[src/rtl/sram_i_fetch.sv]
// sram_i_fetch: read-side sequencer for the input feature SRAM.
// Sweeps the map (optional zero border) and streams tagged words.
//
// Ports:
//   clk, rst          clock, async active-high reset
//   start             sweep request (honoured only when idle)
//   busy, done        sweep in progress / one-cycle completion pulse
//   sram_addr/we/dout SRAM read port (1-cycle registered read)
//   pix_*             valid/ready output stream with row/col/last tags
module sram_i_fetch #(
  parameter int MAP_W        = 56,
  parameter int MAP_H        = 56,
  parameter int BIT_PER_WORD = 145,
  parameter int ADDR_W       = 12,
  parameter int PAD          = 1
) (
  input  logic                    clk,
  input  logic                    rst,
  input  logic                    start,
  output logic                    busy,
  output logic                    done,
  output logic [ADDR_W-1:0]       sram_addr,
  output logic                    sram_we,
  input  logic [BIT_PER_WORD-1:0] sram_dout,
  output logic [BIT_PER_WORD-1:0] pix_data,
  output logic [7:0]              pix_row,
  output logic [7:0]              pix_col,
  output logic                    pix_last,
  output logic                    pix_valid,
  input  logic                    pix_ready
);

  localparam int OH = MAP_H + 2 * PAD;
  localparam int OW = MAP_W + 2 * PAD;
  localparam logic [7:0] ROW_LAST = 8'(OH - 1);
  localparam logic [7:0] COL_LAST = 8'(OW - 1);
  localparam logic [7:0] PAD8 = 8'(PAD);
  localparam logic [7:0] H8   = 8'(MAP_H);
  localparam logic [7:0] W8   = 8'(MAP_W);

  localparam logic [1:0] S_IDLE  = 2'd0;
  localparam logic [1:0] S_RUN   = 2'd1;
  localparam logic [1:0] S_DRAIN = 2'd2;
  localparam logic [1:0] S_DONE  = 2'd3;

  logic [1:0]        r_state;
  logic [7:0]        r_row;
  logic [7:0]        r_col;
  logic [ADDR_W-1:0] r_ia;
  logic [ADDR_W-1:0] r_hold;

  logic              r_inf;
  logic              r_inf_pad;
  logic [7:0]        r_inf_row;
  logic [7:0]        r_inf_col;
  logic              r_inf_last;

  logic [BIT_PER_WORD-1:0] r_fd [2];
  logic [7:0]              r_fr [2];
  logic [7:0]              r_fc [2];
  logic                    r_fl [2];
  logic                    r_wp;
  logic                    r_rp;
  logic [1:0]              r_cnt;

  logic [7:0]              w_row_off;
  logic [7:0]              w_col_off;
  logic                    w_int;
  logic                    w_last_pos;
  logic                    w_credit;
  logic                    w_issue;
  logic [BIT_PER_WORD-1:0] w_in_data;
  logic                    w_valid;
  logic                    w_pop;
  logic                    w_push;
  logic                    w_xfer;
  logic [BIT_PER_WORD-1:0] w_h_data;
  logic [7:0]              w_h_row;
  logic [7:0]              w_h_col;
  logic                    w_h_last;

  // Unsigned wrap makes positions above the top/left border fail the
  // range test as well, so one compare per axis covers both sides.
  assign w_row_off  = r_row - PAD8;
  assign w_col_off  = r_col - PAD8;
  assign w_int      = (w_row_off < H8) && (w_col_off < W8);
  assign w_last_pos = (r_row == ROW_LAST) && (r_col == COL_LAST);

  // Credit uses only registered state, keeping pix_ready off the
  // address path.
  assign w_credit = ({1'b0, r_cnt} + {2'b00, r_inf}) < 3'd2;
  assign w_issue  = (r_state == S_RUN) && w_credit;

  assign sram_addr = (w_issue && w_int) ? r_ia : r_hold;
  assign sram_we   = 1'b0;
  assign busy      = (r_state != S_IDLE);
  assign done      = (r_state == S_DONE);

  // The in-flight word falls through when the FIFO is empty, so a beat
  // is visible in the cycle its SRAM data returns.
  assign w_in_data = r_inf_pad ? '0 : sram_dout;
  assign w_valid   = (r_cnt != 2'd0) || r_inf;
  assign w_pop     = (r_cnt != 2'd0) && pix_ready;
  assign w_push    = r_inf && !((r_cnt == 2'd0) && pix_ready);
  assign w_xfer    = w_valid && pix_ready;

  always_comb begin
    w_h_data = '0;
    w_h_row  = '0;
    w_h_col  = '0;
    w_h_last = 1'b0;
    if (r_cnt != 2'd0) begin
      w_h_data = r_fd[r_rp];
      w_h_row  = r_fr[r_rp];
      w_h_col  = r_fc[r_rp];
      w_h_last = r_fl[r_rp];
    end else if (r_inf) begin
      w_h_data = w_in_data;
      w_h_row  = r_inf_row;
      w_h_col  = r_inf_col;
      w_h_last = r_inf_last;
    end
  end

  assign pix_valid = w_valid;
  assign pix_data  = w_h_data;
  assign pix_row   = w_h_row;
  assign pix_col   = w_h_col;
  assign pix_last  = w_h_last;

  always_ff @(posedge clk or posedge rst) begin
    if (rst) begin
      r_state <= S_IDLE;
      r_row   <= '0;
      r_col   <= '0;
      r_ia    <= '0;
      r_hold  <= '0;
    end else begin
      case (r_state)
        S_IDLE: if (start) r_state <= S_RUN;
        S_RUN: if (w_issue && w_last_pos) r_state <= S_DRAIN;
        S_DRAIN: if (w_xfer && w_h_last) r_state <= S_DONE;
        default: begin
          r_state <= S_IDLE;
          r_row   <= '0;
          r_col   <= '0;
          r_ia    <= '0;
          r_hold  <= '0;
        end
      endcase
      if (w_issue) begin
        if (r_col == COL_LAST) begin
          r_col <= '0;
          r_row <= (r_row == ROW_LAST) ? 8'd0 : r_row + 8'd1;
        end else begin
          r_col <= r_col + 8'd1;
        end
        if (w_int) begin
          r_ia   <= r_ia + ADDR_W'(1);
          r_hold <= r_ia;
        end
      end
    end
  end

  always_ff @(posedge clk or posedge rst) begin
    if (rst) begin
      r_inf      <= 1'b0;
      r_inf_pad  <= 1'b0;
      r_inf_row  <= '0;
      r_inf_col  <= '0;
      r_inf_last <= 1'b0;
      r_wp       <= 1'b0;
      r_rp       <= 1'b0;
      r_cnt      <= '0;
    end else begin
      r_inf <= w_issue;
      if (w_issue) begin
        r_inf_pad  <= !w_int;
        r_inf_row  <= r_row;
        r_inf_col  <= r_col;
        r_inf_last <= w_last_pos;
      end
      if (w_push) r_wp <= !r_wp;
      if (w_pop)  r_rp <= !r_rp;
      case ({w_push, w_pop})
        2'b10:   r_cnt <= r_cnt + 2'd1;
        2'b01:   r_cnt <= r_cnt - 2'd1;
        default: r_cnt <= r_cnt;
      endcase
    end
  end

  always_ff @(posedge clk) begin
    if (w_push) begin
      r_fd[r_wp] <= w_in_data;
      r_fr[r_wp] <= r_inf_row;
      r_fc[r_wp] <= r_inf_col;
      r_fl[r_wp] <= r_inf_last;
    end
  end

endmodule

[config.mk]
export PLATFORM = ihp-sg13g2
export DESIGN_NAME = sram_i_fetch
export DESIGN_NICKNAME = d
export VERILOG_FILES = /design/src/rtl/sram_i_fetch.sv
export SDC_FILE = /design/constraint.sdc
export NUM_CORES = 1
export LEC_CHECK = 0
export ABC_AREA = 1
export BUFFER_PORTS_ARGS = -buffer_cell sg13g2_buf_4
export CAP_MARGIN = 20
export CORE_MARGIN = 20
export CORE_UTILIZATION = 57
export CTS_CLUSTER_DIAMETER = 80
export DETAILED_ROUTE_END_ITERATION = 8
export MAX_ROUTING_LAYER = Metal4
export PLACE_DENSITY_LB_ADDON = 0.3
export SYNTH_ARGS = -nofsm -noshare
export SYNTH_HDL_FRONTEND = slang
export SYNTH_SLANG_ARGS = --single-unit
[constraint.sdc]
create_clock -name clk -period 2.1 [get_ports clk]
set_input_delay 0.63 -clock clk [delete_from_list [all_inputs] [get_ports clk]]
set_output_delay 0.63 -clock clk [all_outputs]
set_load 0.05 [all_outputs]
[ihp-sg13g2_excerpts/config.mk]
# From ihp-sg13g2/config.mk (excerpt)
# A value set with ?= is a default, which the design's own settings replace.
export DONT_USE_CELLS += \
sg13g2_lgcp_1 \
sg13g2_sighold \
sg13g2_slgcp_1 \
sg13g2_dfrbp_2
export CORE_MARGIN ?= 17.5
export PLACE_DENSITY ?= 0.65
export MIN_ROUTING_LAYER    ?= Metal2
export MAX_ROUTING_LAYER    ?= Metal5
[ihp-sg13g2_excerpts/tech.lef]
# From ihp-sg13g2/lef/sg13g2_tech.lef (excerpt)
LAYER Metal1
  TYPE ROUTING ;
  DIRECTION HORIZONTAL ;
  PITCH 0.42 ;
  WIDTH 0.16 ;
END Metal1
LAYER Metal2
  TYPE ROUTING ;
  DIRECTION VERTICAL ;
  PITCH 0.48 ;
  WIDTH 0.20 ;
END Metal2
LAYER Metal3
  TYPE ROUTING ;
  DIRECTION HORIZONTAL ;
  PITCH 0.42 ;
  WIDTH 0.20 ;
END Metal3
LAYER Metal4
  TYPE ROUTING ;
  DIRECTION VERTICAL ;
  PITCH 0.48 ;
  WIDTH 0.20 ;
END Metal4
LAYER Metal5
  TYPE ROUTING ;
  DIRECTION HORIZONTAL ;
  PITCH 0.42 ;
  WIDTH 0.20 ;
END Metal5
# From ihp-sg13g2/lef/sg13g2_stdcell.lef (excerpt)
SITE CoreSite
  CLASS CORE ;
  SIZE 0.48 BY 3.78 ;
END CoreSite
[ihp-sg13g2_excerpts/setRC.tcl]
# From ihp-sg13g2/setRC.tcl (excerpt)
# kohm/um and pF/um, for estimates until the routed wires are extracted.
set_layer_rc -layer Metal2 -resistance 2.53519E-03 -capacitance 1.69121E-04
set_layer_rc -layer Metal3 -resistance 1.54329E-03 -capacitance 1.82832E-04
set_layer_rc -layer Metal4 -resistance 6.31424E-04 -capacitance 1.66454E-04
set_layer_rc -layer Metal5 -resistance 6.84051E-04 -capacitance 8.57431E-05
set_wire_rc -signal -resistance 2.07259E-03 -capacitance 1.73072E-04
set_wire_rc -clock -resistance 2.48603E-03 -capacitance 1.44812E-04
[ihp-sg13g2_excerpts/cells.lib]
/* An excerpt, not the whole library; the values are those that the flow read. It holds, for a
   selection of cell families, the type with the most total area after synthesis of run 1. Some
   cells of the worst setup path after synthesis of run 1 are included. Delay tables are given for
   some arcs of that path, cut to the rows and columns near its slews and loads. Everything else is
   left out. */
/* ihp-sg13g2/lib/sg13g2_stdcell_typ_1p20V_25C.lib */
library (sg13g2_stdcell_typ_1p20V_25C) {
  delay_model : table_lookup;
  capacitive_load_unit (1,pf);
  leakage_power_unit : "1pW";
  time_unit : "1ns";
  voltage_unit : "1V";
  nom_temperature : 25;
  nom_voltage : 1.2;
  operating_conditions (sg13g2_stdcell_typ_1p20V_25C) {
    process : 1;
    temperature : 25;
    voltage : 1.2;
  }
  lu_table_template (TIMING_DELAY_7x7ds1) {
    variable_1 : input_net_transition;
    variable_2 : total_output_net_capacitance;
  }
  cell (sg13g2_a21oi_1) {
    area : 9.072;
    cell_leakage_power : 114.477;
    pin (Y) {
      direction : "output";
      function : "!((A1*A2)+B1)";
      max_capacitance : 0.3;
    }
    pin (A1) {
      direction : "input";
      capacitance : 0.00301392;
      rise_capacitance : 0.00298592;
      fall_capacitance : 0.00304192;
    }
    pin (A2) {
      direction : "input";
      capacitance : 0.00304949;
      rise_capacitance : 0.00309582;
      fall_capacitance : 0.00300316;
    }
    pin (B1) {
      direction : "input";
      capacitance : 0.00287829;
      rise_capacitance : 0.0029488;
      fall_capacitance : 0.00280779;
    }
  }
  cell (sg13g2_buf_4) {
    area : 14.5152;
    pin (X) {
      direction : "output";
      function : "A";
      max_capacitance : 1.2;
      timing () {
        related_pin : "A";
        timing_sense : positive_unate;
        timing_type : combinational;
        cell_fall (TIMING_DELAY_7x7ds1) {
          index_1 ("0.0186, 0.0966");
          index_2 ("0.001, 0.0936");
          values ( \
            "0.0624446, 0.126646", \
            "0.0998451, 0.165055" \
          );
        }
      }
    }
    pin (A) {
      direction : "input";
      capacitance : 0.00370215;
      rise_capacitance : 0.0038592;
      fall_capacitance : 0.00354511;
    }
  }
  cell (sg13g2_dfrbpq_1) {
    area : 48.9888;
    cell_leakage_power : 510.516;
    pin (Q) {
      direction : "output";
      function : "IQ";
      max_capacitance : 0.3;
      timing () {
        related_pin : "CLK";
        timing_sense : non_unate;
        timing_type : rising_edge;
        cell_fall (TIMING_DELAY_7x7ds1) {
          index_1 ("0.0186, 0.0966");
          index_2 ("0.001, 0.0234, 0.039");
          values ( \
            "0.154285, 0.209118, 0.243731", \
            "0.191894, 0.246853, 0.281603" \
          );
        }
      }
    }
    pin (CLK) {
      direction : "input";
      capacitance : 0.00276968;
      rise_capacitance : 0.00296935;
      fall_capacitance : 0.00253673;
    }
    pin (D) {
      direction : "input";
      capacitance : 0.00141962;
      rise_capacitance : 0.00140953;
      fall_capacitance : 0.00142972;
    }
    pin (RESET_B) {
      direction : "input";
      capacitance : 0.00508666;
      rise_capacitance : 0.00509659;
      fall_capacitance : 0.00507838;
    }
    ff (IQ,IQN) {
      clear : "RESET_B'";
      clocked_on : "CLK";
      next_state : "D";
    }
  }
  cell (sg13g2_nor2_1) {
    area : 7.2576;
    pin (Y) {
      direction : "output";
      function : "!(A+B)";
      max_capacitance : 0.3;
      timing () {
        related_pin : "A";
        timing_sense : negative_unate;
        timing_type : combinational;
        cell_rise (TIMING_DELAY_7x7ds1) {
          index_1 ("0.0186, 0.0966");
          index_2 ("0.001, 0.0234");
          values ( \
            "0.0419479, 0.172917", \
            "0.0656106, 0.20404" \
          );
        }
      }
    }
    pin (A) {
      direction : "input";
      capacitance : 0.00304068;
      rise_capacitance : 0.00301218;
      fall_capacitance : 0.00306918;
    }
    pin (B) {
      direction : "input";
      capacitance : 0.00291906;
      rise_capacitance : 0.00299277;
      fall_capacitance : 0.00284534;
    }
  }
  cell (sg13g2_o21ai_1) {
    area : 9.072;
    cell_leakage_power : 126.64;
    pin (Y) {
      direction : "output";
      function : "!((A1+A2)*B1)";
      max_capacitance : 0.3;
      timing () {
        related_pin : "A1";
        timing_sense : negative_unate;
        timing_type : combinational;
        cell_rise (TIMING_DELAY_7x7ds1) {
          index_1 ("0.0966, 0.174, 0.3294");
          index_2 ("0.039, 0.0648");
          values ( \
            "0.363672, 0.540956", \
            "0.391799, 0.569293", \
            "0.447091, 0.626565" \
          );
        }
      }
    }
    pin (A1) {
      direction : "input";
      capacitance : 0.00337155;
      rise_capacitance : 0.00346418;
      fall_capacitance : 0.00327892;
    }
    pin (A2) {
      direction : "input";
      capacitance : 0.0033406;
      rise_capacitance : 0.00352754;
      fall_capacitance : 0.00315366;
    }
    pin (B1) {
      direction : "input";
      capacitance : 0.00320963;
      rise_capacitance : 0.00329962;
      fall_capacitance : 0.00311964;
    }
  }
}
* Word level (Yosys, flattened, before mapping)
Memory sizes are Yosys's and may differ from the RTL's.
Cells that the tools add are included.
** Operators by class
- $add $sub $neg :: 8
- Equality and inequality tests :: 11
- Multiplexer cells :: 30
- Reduce and logical (&&, ||, !) cells :: 22
- Order comparisons :: 3
** Operators with widths (count)
- $mux W145 :: 3
- $mux W8 :: 11
- $mux W12 :: 7
- $add A8 B1 Y8 const B :: 2
- $eq A8 B6 Y1 const B :: 2
- $lt A8 B6 Y1 const B :: 2
- $sub A8 B1 Y8 const B :: 2
- $add A12 B1 Y12 const B :: 1
- $logic_and A1 B1 Y1 :: 10
- $eq A2 B2 Y1 const B :: 3
- $mux W2 :: 3
- $pmux W2 S3 :: 1
- $reduce_bool A2 Y1 :: 3
- $eq A2 B1 Y1 const B :: 2
- $logic_not A1 Y1 :: 4
- $logic_not A2 Y1 :: 2
- $mux W1 :: 4
- $ne A2 B1 Y1 const B :: 2
- $ne A2 B2 Y1 const B :: 2
- $pmux W2 S2 :: 1
- $add A2 B1 Y3 :: 1
- $lt A3 B2 Y1 const B :: 1
- $reduce_and A3 Y1 :: 1
- $reduce_or A3 Y1 :: 1
- other kinds (3) :: 3
** Word-level totals
- Bits in writable memories :: 324
- Memories kept :: 4
- Register bits after elaboration :: 65
- Output and inout port bits :: 178
- Logic and storage cells :: 91
** Memory list
- r_fd :: words 2, width 145, rd ports 1, clocked after memory_dff 0, write ports 1, line 58 : logic [BIT_PER_WORD-1:0] r_fd [2];
- r_fc :: words 2, width 8, rd ports 1, clocked after memory_dff 0, write ports 1, line 60 : logic [7:0] r_fc [2];
- r_fr :: words 2, width 8, rd ports 1, clocked after memory_dff 0, write ports 1, line 59 : logic [7:0] r_fr [2];
- r_fl :: words 2, width 1, rd ports 1, clocked after memory_dff 0, write ports 1, line 61 : logic r_fl [2];

* Depth between registers and ports, before layout
Gate-level depths: netlist of run 1.
- Word-level depth :: 6
- Gate-level depth with buffers :: 15

* Worst setup path after synthesis of run 1
OpenSTA, ideal clock, no wires.
- Path kind :: reg2out
- From :: register r_cnt[0]
- To :: output pix_data[100]
- Cell stages (with the launch flop) :: 9
- Arrival :: 1.195 ns
- Path slack :: 0.275 ns
- Required time :: 1.470 ns
- Buffers on the path :: 5
- Cell sequence :: dfrbpq_1 -> buf_4 -> nor2_1 -> buf_2 -> nand2_1 -> buf_1 -> buf_1 -> buf_1 -> o21ai_1
** Between the ends
- Longest elaborated chain between the ends :: 2
** RTL lines
- from (decl) :: line 64 : logic [1:0] r_cnt;
- from (signal assigned) :: line 187 : 2'b10: r_cnt <= r_cnt + 2'd1;
- from (signal assigned) :: line 188 : 2'b01: r_cnt <= r_cnt - 2'd1;
- from (signal assigned) :: line 189 : default: r_cnt <= r_cnt;
- $reduce_bool A2 Y1 :: line 112 : if (r_cnt != 2'd0) begin
- $mux W145 :: line 112
- to (decl) :: line 25 : output logic [BIT_PER_WORD-1:0] pix_data,
Every way passes these cells.

* Final worst setup path of run 1
- From :: register r_col[4]
- To :: output sram_addr[4]
** Between the ends
- Longest elaborated chain between the ends :: 5
** RTL lines
- from (decl) :: line 48 : logic [7:0] r_col;
- from (signal assigned) :: line 156 : r_col <= r_col + 8'd1;
- $sub A8 B1 Y8 :: line 85 : assign w_col_off = r_col - PAD8;
- $lt A8 B6 Y1 :: line 86 : assign w_int = (w_row_off < H8) && (w_col_off < W8);
- $logic_and A1 B1 Y1 :: line 86
- $logic_and A1 B1 Y1 :: line 94 : assign sram_addr = (w_issue && w_int) ? r_ia : r_hold;
- $mux W12 :: line 94
- to (decl) :: line 22 : output logic [ADDR_W-1:0] sram_addr,
Every way passes these cells.

* The excerpt's cells in the synthesized netlist of run 1
** Instances and area
- dfrbpq_1 :: count 389, area 19056.6 um2
- a21oi_1 :: count 488, area 4427.1 um2
- o21ai_1 :: count 334, area 3030.0 um2
- nor2_1 :: count 371, area 2692.6 um2
- buf_4 :: count 10, area 145.2 um2
- types not in the excerpt (25) :: count 722, area 5357.8 um2
- total :: count 2314, area 34709.3 um2

* Worst setup path after synthesis of run 1, arc by arc
OpenSTA, ideal clock, no wires.
** Start of the path
- Path kind :: reg2out
- Launch clock arrival :: 0.0000 ns
** Arc by arc
- dfrbpq_1 :: timing arc CLK->Q, transitions rise->fall, input slew 0.0000 ns, fanout 1, output load 0.0036 pF, cell delay 0.1515 ns
- buf_4 :: timing arc A->X, transitions fall->fall, input slew 0.0218 ns, fanout 4, output load 0.0172 pF, cell delay 0.0752 ns
- nor2_1 :: timing arc A->Y, transitions fall->rise, input slew 0.0283 ns, fanout 1, output load 0.0027 pF, cell delay 0.0547 ns
- buf_2 :: timing arc A->X, transitions rise->rise, input slew 0.0442 ns, fanout 5, output load 0.0156 pF, cell delay 0.0908 ns
- nand2_1 :: timing arc A->Y, transitions rise->fall, input slew 0.0442 ns, fanout 1, output load 0.0022 pF, cell delay 0.0431 ns
- buf_1 :: timing arc A->X, transitions fall->fall, input slew 0.0305 ns, fanout 4, output load 0.0099 pF, cell delay 0.0796 ns
- buf_1 :: timing arc A->X, transitions fall->fall, input slew 0.0405 ns, fanout 8, output load 0.0189 pF, cell delay 0.1064 ns
- buf_1 :: timing arc A->X, transitions fall->fall, input slew 0.0670 ns, fanout 10, output load 0.0328 pF, cell delay 0.1502 ns
- o21ai_1 :: timing arc A1->Y, transitions fall->rise, input slew 0.1081 ns, fanout 1, output load 0.0500 pF, cell delay 0.4434 ns
** End of the path
- Arrival :: 1.1950 ns
- Required time :: 1.4700 ns
- Path slack :: 0.2750 ns

==> results of run 1 <==
cell usage after synthesis:
master | n | area [um2]
nand2_2 | 4 | 43.5
inv_2 | 3 | 21.8
nor4_2 | 1 | 21.8
nand4_1 | 2 | 21.8
a21oi_1 | 488 | 4430
dfrbpq_1 | 389 | 19100
inv_1 | 215 | 1170
nor3_2 | 4 | 65.3
nor2b_2 | 1 | 12.7
nor4_1 | 3 | 32.7
buf_2 | 68 | 617
nor3_1 | 13 | 118
nand3_1 | 30 | 272
xnor2_1 | 3 | 43.5
nand2_1 | 199 | 1440
nor2_2 | 4 | 43.5
buf_8 | 1 | 23.6
nand2b_1 | 38 | 345
o21ai_1 | 334 | 3030
a22oi_1 | 4 | 43.4
nand3b_1 | 2 | 25.4
a21o_1 | 10 | 127
buf_1 | 109 | 791
tiehi | 1 | 7.26
a221oi_1 | 1 | 14.5
buf_4 | 10 | 145
and2_1 | 1 | 9.07
nor2_1 | 371 | 2690
nor2b_1 | 4 | 36.3
tielo | 1 | 7.26
state kept, by name, summed over array words and instances (netlist names):
signal / cells
r_inf_col: 8
r_inf: 1
r_fd: 290
r_row: 8
r_wp: 1
r_inf_last: 1
r_hold: 12
r_fl: 2
r_col: 8
r_cnt: 2
r_inf_row: 8
r_rp: 1
r_state: 2
r_ia: 12
r_fc: 16
r_inf_pad: 1
r_fr: 16
cell usage in the layout, fill, tap and decap left out, types with 4 or more instances in the layout:
cell | synthesis | routed
a21oi_1 | 488 | 488
dfrbpq_1 | 389 | 375
nor2_1 | 371 | 358
buf_4 | 10 | 350
o21ai_1 | 334 | 334
tiehi | 1 | 324
buf_1 | 109 | 231
inv_1 | 215 | 206
nand2_1 | 199 | 134
nand2_2 | 4 | 69
buf_2 | 68 | 68
buf_16 | 0 | 62
buf_8 | 1 | 59
nand2b_1 | 38 | 38
nand3_1 | 30 | 30
nor2_2 | 4 | 17
dfrbpq_2 | 0 | 14
inv_2 | 3 | 13
nor3_1 | 13 | 11
a21o_1 | 10 | 10
nor3_2 | 4 | 6
a22oi_1 | 4 | 4
critical path, cell delays in order, from the launching register on:
cell      delay [ps]
dfrbpq_2         200
nand2_2           70
nor2b_2           80
buf_1            100
nor2_2            40
nor2_2            60
nor2_2            50
and2_2           140
inv_4             50
buf_8             80
nand2b_1          70
o21ai_1           60
inv_1             90
buf_8            110
per-stage QoR:
stage	hold WS [ps]	worst slack, ps
after floorplan	269	125
after global placement	283	242
after detailed placement	292	137
after CTS	302	-16.9
after global routing	308	-160
final	300	-57.6
power by group through the flow:
stage                     clock network, W  registers [W]  logic [W]
after global placement                   0         0.0158     0.0160
after detailed placement                 0         0.0159     0.0164
final                              0.00644         0.0159     0.0176
after floorplan                          0         0.0156     0.0106
after CTS                          0.00643         0.0159     0.0167
after global routing               0.00670         0.0161     0.0190
layer usage:
metal,share of wire [%],routed length [um],vias up
Metal1,-,-,9396
Metal2,55,44300,8508
Metal3,39,31800,710
Metal4,6.1,4990,0
Metal5,0,0,-
what timing repair did:
action / in CTS / in global routing
setup endpoints to repair: 140 / 168
setup buffers: 16 / 44
pin swaps: 6 / 55
resized for setup: 72 / 244
worst max-delay path by stage:
stage / start / endpoint / slack [ps] / depth (start not counted)
detailed placement: pix_ready / r_fd[1][34] / 140 / 10
finish: r_col[4] / sram_addr[4] / -60 / 13
global route: r_state[1] / sram_addr[0] / -160 / 12
floorplan: rst / r_cnt[0] / 120 / 1
CTS: r_col[0] / sram_addr[11] / -20 / 11
global placement: r_cnt[0] / pix_data[126] / 240 / 9
cell families (layout without fill, tap and decap cells):
family	Yosys count	in the layout	share of synthesized area, %
and+or+nand+nor	677	677	14.9
xor gates and xnor gates	3	3	0.125
buffers and inverters	406	992	7.98
AOI/OAI and AO/OA	837	837	22.0
other	2	325	0.0418
DFF	389	389	54.9
cell type report:
class / instances / area share [%]
clock inverters: 4 / 0.0497
repair buffers: 704 / 18.5
flip-flops and latches: 389 / 40.2
inverters: 218 / 2.58
clock buffers: 66 / 5.90
multi-input cells: 1517 / 27.8
tie cells: 325 / 4.97
==> metrics, run 1 <==
Min-Delay Endpoint r_fd[0][101]; first-pass GRT wire length between 100000 and 150000 um; final non-filler cell area about 47000 um2; routed length per instance 25.2 um; TritonCTS clock tree done; RSZ-0062 raised after global routing yes; grt Metal2 use a little under a third; post-layout util 79.6%; FP Rows 64; cell-internal power 0.0255 W; I/O pin count 327; Max Root-Sink Buffers 3; clock sink count 389; Clock power frac 16.1%; skew final 9.39 ps; Power Dens Cells 843 nW/um2; die height between 200 and 300 um; Placer Congestion around 0.62; highest clock rate ~0.46 GHz; post-route ant nets 0; CP max FO 6; Non-Filler Instances around 3200; layout cell share with drive strength beyond 1 20.6%; failing checks setup timing; HP Class reg -> reg; pin count of the biggest net entering global routing 9; Tot Pwr 0.0400 W; count of state elements after synthesis 389; die area 82200 um2; sequential cell area 19100 um2; Slew @ Worst Pin 414 ps; crit start category flop; post-layout minimum cycle time 2160 ps; reg2reg start r_col[4]; hold wc startpoint r_fd[0][101]; R2R setup slack 10 ps; Leakage 1180 nW; n_diodes 0; synthesized cell area between 30000 and 40000 um2; number of global-route vias before repair roughly 18000; drt drc 0; R2R depth 19; DP HPWL 60500 um; H-tree depth 3; Ys Warns 1; Area Growth Syn to Fin 36.7%; peak supply drop 0.0160 V; relative slew slack between 80 and 90%; status finished, violations left; all-layer global routing usage 16.5%; Slew Limit Fails 0; Placed Instances roughly 3100; via density per instance 5.78; footprint of the multi-input gates 13200 um2; switch share a little over a third; TAP cells 0; Final nets 3363; cell count after synthesis approximately 2300; max-fanout violation count 0; clock-pin slew on the worst setup and hold paths 30 ps; Metal4 Resource Use GR 0.694%; Clock Latency Late Sink approximately 330 ps; Fin Setup TNS -162 ps; Congestion Overflow GR 0; IO Port Bufs 325; Post-Route WL 81100 um; Setup violations, final 6; Die Span X 287 um; # Max-Cap Violations 0; grt peak-use layer Metal2; Filler cells 2284; cts hold-fix bufs 0; Metal3 usage between 15 and 20%; Crit path arrival time approximately 1500 ps; detailed-route via count approximately 19000; initial antenna violation count 0; Logic pwr share 44.0%; CP endpoint kind output port; crit path setup slack, layout -57.6 ps; TritonCTS buffer count 59; CP required 1470 ps; 1st-pass router iterations 5; period utilisation layout 103%; Flop pwr share 39.9%; WHS Path Cells 2; Initial DRC Count 1256; core box area between 50000 and 60000 um2; kind of critical path reg -> out; starting density of the core approximately 60%; CTS Root Cell buf_8; register area share after synthesis 54.9%; synthesized area per cell 15.0 um2; endpoints failing hold 0; Psw between 0.01 and 0.015 W; RR Endpoint r_row[7]; Post-DP Area ~43000 um2; Netlist cell types 30
(Power assumes the default switching activity.)
==> run 2, diff against run 1 <==
- TNS_END_PERCENT: unset -> 30
==> metrics, run 2 (synthesized netlist as in run 1, its figures left out) <==
Setup Slack @ Placement 137 ps; initial antenna violation count 0; layout cell share with drive strength beyond 1 between 10% and 20%; R2R depth 19; drt drc 0; peak supply drop 0.0161 V; first-pass GRT wire length 119000 um; final non-filler cell area between 40000 and 50000 um2; pin count of the biggest net entering global routing 9; via density per instance 5.75; post-layout minimum cycle time 2170 ps; n_diodes 0; HP Class reg -> reg; 1st-pass router iterations 5; crit start category flop; Area Growth Syn to Fin 35.9%; skew final 12.3 ps; RSZ-0062 raised after global routing yes; detailed-route via count ~19000; Metal2 wire length 43900 um; Crit path depth 13; WL Metal4 about 5000 um; relative slew slack 82.8%; starting density of the core 58.3%; top flop regs r_fd: 290 flops, r_fc: 16 flops, r_fr: 16 flops; clock sink count a little under 400; Post-DP Area 42800 um2; R2R setup slack 20 ps; RR Endpoint r_row[7]; buffers and inverters on the worst path 5; I/O pin count between 300 and 400; reg2reg start r_col[4]; Leakage 1180 nW; Congestion Overflow GR 0; cts hold-fix bufs 0; Final nets between 3000 and 4000; TritonCTS buffer count 59; Worst path max stage delay 200 ps; status finished, violations left; highest clock rate between 0.4 and 0.5 GHz; endpoints failing hold 0; Clock Latency Late Sink 330 ps; IO Port Bufs 325; CP required 1470 ps; TAP cells 0; Tot Pwr 0.0398 W; hold wc startpoint r_fd[0][101]; H-tree depth 3; critical path cell sequence nand2_2 -> nor2b_2 -> buf_1 -> nor2_2 -> nor2_2 -> nor2_2 -> and2_2 -> inv_4 -> buf_8 -> nand2b_1 -> o21ai_1 -> inv_1 -> buf_8; CP endpoint kind output port; core box area 59600 um2; Metal3 routed wirelength between 30000 and 40000 um; clock-pin slew on the worst setup and hold paths ~30 ps; die area 82200 um2; Die Span X 287 um; max-fanout violation count 0; # Max-Cap Violations 0; failing checks setup timing; commonest non-fill, non-tap cells in the layout 488 x a21oi_1, 375 x dfrbpq_1, 358 x nor2_1, 352 x buf_4, 334 x o21ai_1; CP max FO 6; Initial DRC Count 1302; crit path setup slack, layout -65.9 ps; Setup violations, final 7; die height 287 um; Slew Limit Fails 0; final hold slack 300 ps; Slowest-stage cell, CP dfrbpq_2; Crit path arrival time around 1500 ps; Post-Route WL 80700 um; Slew @ Worst Pin between 400 and 500 ps; DP HPWL 60500 um; Max Root-Sink Buffers 3; kind of critical path reg -> out; routed length per instance 25.1 um; Placer Congestion 0.623; FP Rows 64; Largest Register r_fd; all-layer global routing usage 16.5%; CP Capture Point sram_addr[4]; Power Dens Cells 844 nW/um2; post-route ant nets 0; period utilisation layout 103%; CTS Root Cell buf_8; number of global-route vias before repair 18100; CP delay by family, top simple AND/OR/NAND/NOR gates; TritonCTS clock tree done; most common cell after layout, fill and taps aside a21oi_1; Top cell by count, worst path nor2_2; max reg flops 290; CP startpoint r_col[4]
## run 2: what timing repair did
action                                  CTS  global route
endpoints found under the setup margin  140           171
pin swaps                                 6            46
setup buffers                            16            40
gates resized for setup                  71           203
## run 2: through the flow
stage | utilization [%] | TNS, ps | instances
after global routing | 79.2 | -1880 | 3219
final | 79.2 | -180 | 3219
after floorplan | - | 0 | 2637
after global placement | 71.8 | 0 | 3093
after detailed placement | 71.9 | 0 | 3096
after CTS | 77.2 | -22.3 | 3182
## run 2: cell type report
cell class	instances	area, um2
Clock buffer	66	2800
Clock inverter	4	23.6
Fill cell	2328	12400
Inverter	218	1230
Multi-Input combinational cell	1517	13100
Sequential cell	389	19100
Tie cell	325	2360
Timing Repair Buffer	700	8580
## run 2: routing by layer
layer   share of wire (%)  global-route usage, %  vias to the layer above
Metal5                  0                      -                        -
Metal4                6.3                  0.694                        0
Metal3                 39                   17.2                      706
Metal2                 54                   31.5                     8435
Metal1                  -                      -                     9379
## run 2: worst min-delay path by stage
stage                     slack (ps)            to  cells past startpoint
final                            300  r_fd[0][101]                      2
after global routing             310   r_fd[0][58]                      2
after CTS                        300    r_fc[0][3]                      2
after detailed placement         290    r_fc[0][3]                      2
after global placement           280          r_wp                      1
after floorplan                  270          r_wp                      1
## run 2: worst register-to-register path: cells and delay by family (launching register included)
family / cells / stage delay [ps]
AO/OA/AOI/OAI: 2 / 190
buffers and inverters: 11 / 790
flip-flops: 1 / 200
AND/OR/NAND/NOR: 6 / 800
## run 2: power by group
part / switching [W] / total [W] / internal [W]
Clock: 0.00220 / 0.00643 / 0.00423
Sequential: 0.00113 / 0.0159 / 0.0148
Combinational: 0.0111 / 0.0174 / 0.00629
Total: 0.0145 / 0.0398 / 0.0253
==> run 3, diff against run 2 <==
- CORE_UTILIZATION: 57 -> 60
- HOLD_SLACK_MARGIN: unset -> 0.08
- clock period: 2.1 -> 2.65 ns (I/O delays scaled with it)
==> metrics, run 3 (synthesized netlist as in run 1, its figures left out) <==
Crit path arrival time 1690 ps; status complete, no violations; first-pass GRT wire length between 100000 and 150000 um; CP max FO 8; all-layer global routing usage 17.0%; starting density of the core between 60 and 70%; Placer Congestion 0.644; drt drc 0; Power Dens Cells 677 nW/um2; 1st-pass router iterations 5; number of global-route vias before repair approximately 18000; post-layout minimum cycle time 2480 ps; layout cell share with drive strength beyond 1 about 14%; RSZ-0062 raised after global routing no; die height 281 um; CP endpoint kind output port; clock sink count 389; top flop regs r_fd: 290 flops, r_fc: 16 flops, r_fr: 16 flops; Clock power frac 16.3%; Slew @ Worst Pin 261 ps; Setup violations, final 0; CTS Root Cell buf_8; Filler cells roughly 2200; H-tree depth 3; Slew Limit Fails 0; highest clock rate 0.403 GHz; max-fanout violation count 0; cts hold-fix bufs 0; most common cell after layout, fill and taps aside a21oi_1; n_diodes 0; relative slew slack 89.6%; Flop pwr share 41.2%; TritonCTS clock tree done; core box area 56200 um2; TritonCTS buffer count between 50 and 60; Placed Instances 3072; detailed-route via count 18100; HP Class reg -> reg; Area Growth Syn to Fin 30.6%; Psw 0.0112 W; routed length per instance 24.3 um; post-route ant nets 0; commonest non-fill, non-tap cells in the layout 488 x a21oi_1, 389 x dfrbpq_1, 370 x nor2_1, 334 x o21ai_1, 334 x buf_4; post-layout util roughly 81%; crit start category flop; WL Metal4 2930 um; TAP cells 0; via density per instance 5.75; IO Port Bufs 325; Metal2 wire length 41700 um; FP Rows 62; die area 78700 um2; peak supply drop 0.0106 V; Final nets 3283; Non-Filler Instances 3142; clock-pin slew on the worst setup and hold paths 30 ps; endpoints failing hold 0; Clock Latency Late Sink 330 ps; switch share 36.6%; Die Span X 281 um; kind of critical path reg -> out; Leakage 1050 nW; cell-internal power slightly below 0.02 W; Post-Route WL 76200 um; initial antenna violation count 0; Initial DRC Count roughly 1200; Max Root-Sink Buffers 3; max reg flops 290; Largest Register r_fd; # Max-Cap Violations 0; pin count of the biggest net entering global routing 9; Metal3 routed wirelength 31500 um; period utilisation layout 93.7%; CP required 1860 ps; I/O pin count between 300 and 400; Logic pwr share 42.5%; skew final 10.7 ps; DP HPWL 60700 um; Congestion Overflow GR 0
run 3: cell count changes in the layout (fill, tap and decap cells not counted), sizes merged:
cell	change
inv	-1
buf	-76
run 3: critical path, stage by stage (launching register included):
cell	delay [ps]
dfrbpq_1	220
nand2_2	70
nand2_1	90
nor2_2	120
nand2_2	70
nor2_2	70
and2_1	140
buf_4	140
buf_2	110
nor2_1	40
a21o_1	110
inv_1	40
buf_4	130
run 3: stage by stage:
step | area (um2) | hold WS (ps) | setup slack, ps | TNS (ps) | power [W]
floorplan | 37100 | 269 | 510 | 0 | 0.0207
global placement | 42500 | 281 | 465 | 0 | 0.0251
detailed placement | 42500 | 293 | 381 | 0 | 0.0255
CTS | 45300 | 302 | -28.5 | -218 | 0.0307
global route | 45300 | 309 | 1.80 | 0 | 0.0322
finish | 45300 | 298 | 166 | 0 | 0.0307
run 3: final timing paths:
check | start | endpoint | slack, ps | cells after the start
worst min register to register | r_wp | r_wp | 300 | 1
worst max register to register | r_cnt[0] | r_fd[1][82] | 940 | 11
worst max-delay path | r_inf | sram_addr[8] | 170 | 12
max in group asynchronous | rst | r_wp | 1290 | 5
min in group asynchronous | rst | r_ia[11] | 720 | 2
worst min-delay path | r_wp | r_wp | 300 | 1
run 3: per-layer routing:
metal / vias to the layer above / global-route usage (%) / part of all wire (%)
Metal1: 9238 / - / -
Metal2: 8293 / 32.3 / 55
Metal5: - / - / 0
Metal3: 525 / 18.3 / 41
Metal4: 0 / 0.120 / 3.8
run 3: final cells by class:
cell class                 instances  area, um2  area share [%]
tie                              325       2360            5.20
sequential                       389      19100            42.0
clock inverter                     3       16.3          0.0360
multi-input combinational       1517      12900            28.4
clock buffer                      65       2750            6.07
timing repair buffer             625       7090            15.6
inverter                         218       1200            2.64
run 3: timing repair:
item | CTS | global route
pin swaps | 0 | 1
resized for setup | 0 | 11
setup endpoints to repair | 18 | 141
setup buffers | 0 | 2
run 3: power groups by stage:
stage                     sequential (W)  combinational [W]  clock (W)
final                             0.0126             0.0131    0.00500
after global placement            0.0126             0.0125          0
after CTS                         0.0126             0.0130    0.00502
after global routing              0.0128             0.0142    0.00522
after detailed placement          0.0127             0.0129          0
after floorplan                   0.0124            0.00838          0
